$ cat config.mk
export PLATFORM = ihp-sg13g2
export DESIGN_NAME = hp48_bus_ctrl
export DESIGN_NICKNAME = d
export VERILOG_FILES = /design/src/rtl/hp48_bus_ctrl.sv
export SDC_FILE = /design/constraint.sdc
export NUM_CORES = 1
export LEC_CHECK = 0
export BUFFER_PORTS_ARGS = -buffer_cell sg13g2_buf_2
export CAP_MARGIN = 20
export CORE_MARGIN = 24
export CORE_UTILIZATION = 57
export CTS_BUF_LIST = sg13g2_buf_2 sg13g2_buf_4 sg13g2_buf_8
export DETAILED_ROUTE_END_ITERATION = 7
export PLACE_DENSITY = 0.84
export SLEW_MARGIN = 10
export SYNTH_ARGS = -nofsm -noshare
export SYNTH_HDL_FRONTEND = slang
export SYNTH_SLANG_ARGS = --single-unit
export TNS_END_PERCENT = 50
$ cat constraint.sdc
create_clock -name strobe -period 1.51 [get_ports strobe]
set_input_delay 0.302 -clock strobe [delete_from_list [all_inputs] [get_ports strobe]]
set_output_delay 0.302 -clock strobe [all_outputs]
set_load 0.05 [all_outputs]
$ cat src/rtl/hp48_bus_ctrl.sv
// HP48 nibble bus master: sequences one CPU request into BUSCMD cycles
// and gathers read nibbles plus the OR-ed device active lines.
`ifndef BUSCMD_NOP
`define BUSCMD_NOP       4'h0
`define BUSCMD_ID        4'h1
`define BUSCMD_PC_READ   4'h2
`define BUSCMD_DP_READ   4'h3
`define BUSCMD_PC_WRITE  4'h4
`define BUSCMD_DP_WRITE  4'h5
`define BUSCMD_LOAD_PC   4'h6
`define BUSCMD_LOAD_DP   4'h7
`define BUSCMD_CONFIGURE 4'h8
`define BUSCMD_RESET     4'h9
`endif

module hp48_bus_ctrl #(
    parameter int MAX_NIB = 16,
    parameter int LEN_W   = 4
) (
    input  logic                 strobe,
    input  logic                 reset,
    input  logic                 req_valid,
    output logic                 req_ready,
    input  logic [1:0]           req_op,
    input  logic                 req_use_pc,
    input  logic [19:0]          req_addr,
    input  logic [LEN_W-1:0]     req_len,
    input  logic [4*MAX_NIB-1:0] req_wdata,
    output logic                 rsp_valid,
    output logic [4*MAX_NIB-1:0] rsp_rdata,
    output logic                 rsp_error,
    output logic [3:0]           bus_command,
    output logic [19:0]          bus_address,
    output logic [3:0]           bus_nibble_out,
    input  logic [3:0]           bus_nibble_in,
    input  logic                 bus_active
);

    localparam int DW = 4 * MAX_NIB;
    localparam int IW = (MAX_NIB > 1) ? $clog2(MAX_NIB) : 1;

    localparam logic [1:0] OP_READ  = 2'd0;
    localparam logic [1:0] OP_WRITE = 2'd1;
    localparam logic [1:0] OP_CFG   = 2'd2;

    typedef enum logic [2:0] {
        S_IDLE,
        S_LOAD,
        S_XFER,
        S_DRAIN,
        S_CFG_LEN,
        S_CFG_ADDR,
        S_BRST,
        S_DONE
    } state_t;

    state_t          state_q, state_d;
    logic [1:0]      op_q;
    logic            use_pc_q;
    logic [19:0]     addr_q;
    logic [IW-1:0]   len_q;
    logic [IW-1:0]   idx_q, idx_d;
    logic [DW-1:0]   wdata_q;
    logic            cap_vld_q;
    logic            cap_act_q;
    logic [IW-1:0]   cap_idx_q;

    logic [3:0]      cmd_d;
    logic [19:0]     baddr_d;
    logic [3:0]      nib_d;
    logic [3:0]      xfer_cmd;
    logic [IW-1:0]   len_n;
    logic            accept;
    logic            is_write;

    assign accept   = (state_q == S_IDLE) && req_valid;
    assign is_write = (op_q == OP_WRITE);

    // Oversized lengths saturate at the widest transfer.
    assign len_n = (32'(req_len) > 32'(MAX_NIB - 1)) ?
                   IW'(MAX_NIB - 1) : IW'(req_len);

    always_comb begin
        xfer_cmd = `BUSCMD_DP_READ;
        unique case ({is_write, use_pc_q})
            2'b00: xfer_cmd = `BUSCMD_DP_READ;
            2'b01: xfer_cmd = `BUSCMD_PC_READ;
            2'b10: xfer_cmd = `BUSCMD_DP_WRITE;
            2'b11: xfer_cmd = `BUSCMD_PC_WRITE;
            default: xfer_cmd = `BUSCMD_DP_READ;
        endcase
    end

    always_comb begin
        state_d = state_q;
        idx_d   = idx_q;
        cmd_d   = `BUSCMD_NOP;
        baddr_d = bus_address;
        nib_d   = 4'h0;
        unique case (state_q)
            S_IDLE: begin
                if (req_valid) begin
                    unique case (req_op)
                        OP_READ, OP_WRITE: begin
                            state_d = S_LOAD;
                            cmd_d   = req_use_pc ? `BUSCMD_LOAD_PC
                                                 : `BUSCMD_LOAD_DP;
                            baddr_d = req_addr;
                        end
                        OP_CFG: begin
                            state_d = S_CFG_LEN;
                            cmd_d   = `BUSCMD_CONFIGURE;
                            baddr_d = req_wdata[19:0];
                        end
                        default: begin
                            state_d = S_BRST;
                            cmd_d   = `BUSCMD_RESET;
                        end
                    endcase
                end
            end
            S_LOAD: begin
                state_d = S_XFER;
                idx_d   = '0;
                cmd_d   = xfer_cmd;
                nib_d   = is_write ? wdata_q[3:0] : 4'h0;
            end
            S_XFER: begin
                if (idx_q == len_q) begin
                    state_d = is_write ? S_DONE : S_DRAIN;
                end else begin
                    idx_d = idx_q + IW'(1);
                    cmd_d = xfer_cmd;
                    nib_d = is_write ? wdata_q[{idx_d, 2'b00} +: 4] : 4'h0;
                end
            end
            S_DRAIN:    state_d = S_DONE;
            S_CFG_LEN: begin
                state_d = S_CFG_ADDR;
                cmd_d   = `BUSCMD_CONFIGURE;
                baddr_d = addr_q;
            end
            S_CFG_ADDR: state_d = S_DONE;
            S_BRST:     state_d = S_DONE;
            S_DONE:     state_d = S_IDLE;
            default:    state_d = S_IDLE;
        endcase
    end

    always_ff @(posedge strobe or negedge reset) begin
        if (!reset) begin
            state_q        <= S_IDLE;
            idx_q          <= '0;
            op_q           <= OP_READ;
            use_pc_q       <= 1'b0;
            addr_q         <= '0;
            len_q          <= '0;
            wdata_q        <= '0;
            cap_vld_q      <= 1'b0;
            cap_act_q      <= 1'b0;
            cap_idx_q      <= '0;
            bus_command    <= `BUSCMD_NOP;
            bus_address    <= '0;
            bus_nibble_out <= '0;
            req_ready      <= 1'b1;
            rsp_valid      <= 1'b0;
            rsp_rdata      <= '0;
            rsp_error      <= 1'b0;
        end else begin
            state_q        <= state_d;
            idx_q          <= idx_d;
            bus_command    <= cmd_d;
            bus_address    <= baddr_d;
            bus_nibble_out <= nib_d;
            req_ready      <= (state_d == S_IDLE);
            rsp_valid      <= (state_d == S_DONE);
            if (accept) begin
                op_q      <= req_op;
                use_pc_q  <= req_use_pc;
                addr_q    <= req_addr;
                len_q     <= len_n;
                wdata_q   <= req_wdata;
                rsp_rdata <= '0;
                rsp_error <= 1'b0;
            end
            // Device registers nibble_out on this edge; capture it next edge.
            cap_vld_q <= (state_q == S_XFER) && !is_write;
            cap_idx_q <= idx_q;
            cap_act_q <= bus_active;
            if (state_q == S_XFER && !bus_active)
                rsp_error <= 1'b1;
            if (cap_vld_q && cap_act_q)
                rsp_rdata[{cap_idx_q, 2'b00} +: 4] <= bus_nibble_in;
        end
    end

endmodule

==> impl_metrics.ini <==
[sta]
timing.fmax_mhz = 726
tightestPinTransition_ns = 0.389
drv_fanout = 1
post-route-period-util_pct = 91.2
period_minus_slack_ns = 1.38
setup-tns-final_ns = 0
final_hold_viol_count = 0
drv_slew = 0
fin_skew_ns = 0.00526
slew-limit-headroom_pct = 84.5
setup_violations = 0
worst_slack_ns = 0.132
worst_hold_slack_ns = 0.117
rsz0062_at_grt = no

[route]
drt_first_iter_violations = 443
drtPass1Iterations = 5
metal3_length_um = 15900
routed_wl_um = 35700
num_vias = 6897
drc = 0
postRouteAntennaNets = 0
vias_per_cell = 6.19
wl_per_cell_um = 32.0
route.metal4.wl_um = 1110
metal2Wirelength_um = 18700

[run_status]
violations = max-fanout violations
status = finished with violations

[die]
nWellTaps = 0
rows = 44
die_w_um = 220
pin_count = 194
initial_utilization_pct = 59.1
dieArea_um2 = 48600
die_y_um = 220
core_area_um2 = 28700

[setup_path]
path_class = reg -> reg
crit_required_ns = 1.69
cp_top_family = simple AND/OR/NAND/NOR gates
start_kind = flip-flop
cp.buffers_inverters = 2
crit_path_end_kind = flip-flop
arrival_ns = 1.56
cp_slowest_stage_delay_ns = 0.31
reg2reg_depth = 5
cp_max_fo = 8
cp_slowest_cell = nand3_1
cp.depth = 5
path_cells = nor2_1, nand3_1, buf_4, buf_1, mux2_1

[pwr]
p_total_mw = 19.5
ir_worst_vdd_mv = 23.6
sw_frac_of_total_pct = 25.7
clkPwrFrac_pct = 19.6
p_sw_mw = 5.02
internal-power_mw = 14.5
power.density_nw_per_um2 = 969
seqPwrFrac_pct = 54.3
combPwrFrac_pct = 26.1
leakage_nw = 687

[clocking]
cts_made_buffers = 49
root_buffer = buf_8
post-cts-setup-buffers = 0
cts.repair.resized = 0
cts_hold_buf = 0
h-tree-depth = 5
path_clk_slew_ns = 0.03
cts_sinks = 199
clock_path_buffers = 3
cts_tree = built
clk_latency_ns = 0.30

[cells_and_area]
area_delta_synth_final_pct = 19.0
drive_gt1_share_pct = 27.0
antennaDiodeCount = 0
finalNonFillerCells = 1114
final_common_cell = buf_2
fin_nets = 1208
layout_common_cells = buf_2, dfrbpq_1, mux2_1

[min_path]
min_path_type = in -> reg
min_path_cells = 1

[logic_synthesis]
ys_warn_count = 1
synth_cell_type_count = 36
syn-cell-area_um2 = 16900
syn_area_per_cell_um2 = 20.9
seq_area_frac_synth_pct = 57.6
syn_nets = 909
ys_seq_elements = 199
synth_cells = 810

[global_routing]
overflow = 0
track_usage_pct = 9.72
grt_pass1_vias = 7285
grt_max_degree = 17
grt_first_pass_wirelength_um = 53400
antenna_found_initial = 0

[placed_design]
place_inst = 1058
post-place-ws_ns = 0.149
dp_hpwl_um = 28100
portBuffers = 193
gp_congestion = 0.567

[job]
max-cap-violations = 0
power groups by stage:
| stage | Clock (mW) | Sequential (mW) | Combinational (mW) |
|---|---|---|---|
| 6_report | 3.83 | 10.6 | 5.09 |
| 5_1_grt | 4.09 | 10.8 | 5.47 |
| 4_1_cts | 3.86 | 10.6 | 5.10 |
| 3_5_place_dp | 0 | 10.7 | 5.07 |
| 3_3_place_gp | 0 | 10.6 | 4.95 |
| 2_1_floorplan | 0 | 11.3 | 2.96 |
worst reg2reg max path: stages, from the launching register on:
cell and delay [ns]:
dfrbpq_1 0.24, nor2_1 0.21, nand3_1 0.31, buf_4 0.17, buf_1 0.14, mux2_1 0.18
final timing paths:
check	startpoint	to	slack, ns
worst max-delay path	state_q[1]	wdata_q[9]	0.13
worst min-delay path	bus_active	cap_act_q	0.12
worst max register to register	state_q[1]	wdata_q[9]	0.13
worst min register to register	idx_q[0]	cap_idx_q[0]	0.26
max in group asynchronous	reset	bus_address[13]	0.72
min in group asynchronous	reset	addr_q[6]	0.41
synth_stat cells (all sizes together):
| cell | count | share of area [%] |
|---|---|---|
| dfrbpq | 199 | 58 |
| nand2 | 95 | 4.2 |
| nand4 | 5 | 0.32 |
| nor3 | 14 | 0.92 |
| o21ai | 81 | 4.3 |
| xnor2 | 5 | 0.43 |
| mux4 | 11 | 2.5 |
| nor2 | 32 | 1.4 |
| and4 | 4 | 0.34 |
| nand3b | 4 | 0.30 |
| or3 | 3 | 0.22 |
| a22oi | 10 | 0.64 |
| nor2b | 4 | 0.21 |
| mux2 | 122 | 13 |
| nor4 | 7 | 0.71 |
| or2 | 4 | 0.21 |
| a21oi | 34 | 1.9 |
| and2 | 32 | 1.7 |
| inv | 34 | 1.1 |
| a21o | 17 | 1.3 |
| and3 | 2 | 0.15 |
| buf | 59 | 4.6 |
| nand3 | 20 | 1.1 |
| nand2b | 9 | 0.48 |
| or4 | 1 | 0.086 |
| a221oi | 2 | 0.17 |
routing by layer:
metal	global-route usage, %	share of wire (%)
Metal5	0	0.034
Metal4	0.209	3.1
Metal3	15.6	45
Metal2	24.0	52
flip-flops by register name, indices dropped and copies added, names as in the netlist:
| signal | flops |
|---|---|
| cap_vld_q | 1 |
| bus_address | 20 |
| op_q | 2 |
| bus_nibble_out | 4 |
| len_q | 4 |
| state_q | 3 |
| rsp_rdata | 64 |
| bus_command | 4 |
| rsp_valid | 1 |
| req_ready | 1 |
| rsp_error | 1 |
| use_pc_q | 1 |
| wdata_q | 64 |
| idx_q | 4 |
| addr_q | 20 |
| cap_idx_q | 4 |
| cap_act_q | 1 |
final cells by class:
type / instances / area, µm²
Clock inverter: 7 / 38.1
Sequential cell: 199 / 9750
Inverter: 34 / 185
Timing Repair Buffer: 307 / 2810
Fill cell: 1229 / 8510
Clock buffer: 49 / 1160
Multi-Input combinational cell: 518 / 6220
cells by family after synthesis:
group | after synthesis | share of synthesized area [%]
AOI/OAI and AO/OA | 144 | 8.34
xor gates and xnor gates | 5 | 0.429
buffers and inverters | 93 | 5.72
DFF | 199 | 57.6
muxes | 133 | 15.5
and+or+nand+nor | 236 | 12.4
stage by stage:
stage	utilization, %	cell area, µm²
6_report	70.3	20200
5_1_grt	70.3	20200
4_1_cts	70.3	20200
3_5_place_dp	66.1	19000
3_3_place_gp	66.1	19000
2_1_floorplan	-	16900
(Power assumes the default switching activity.)
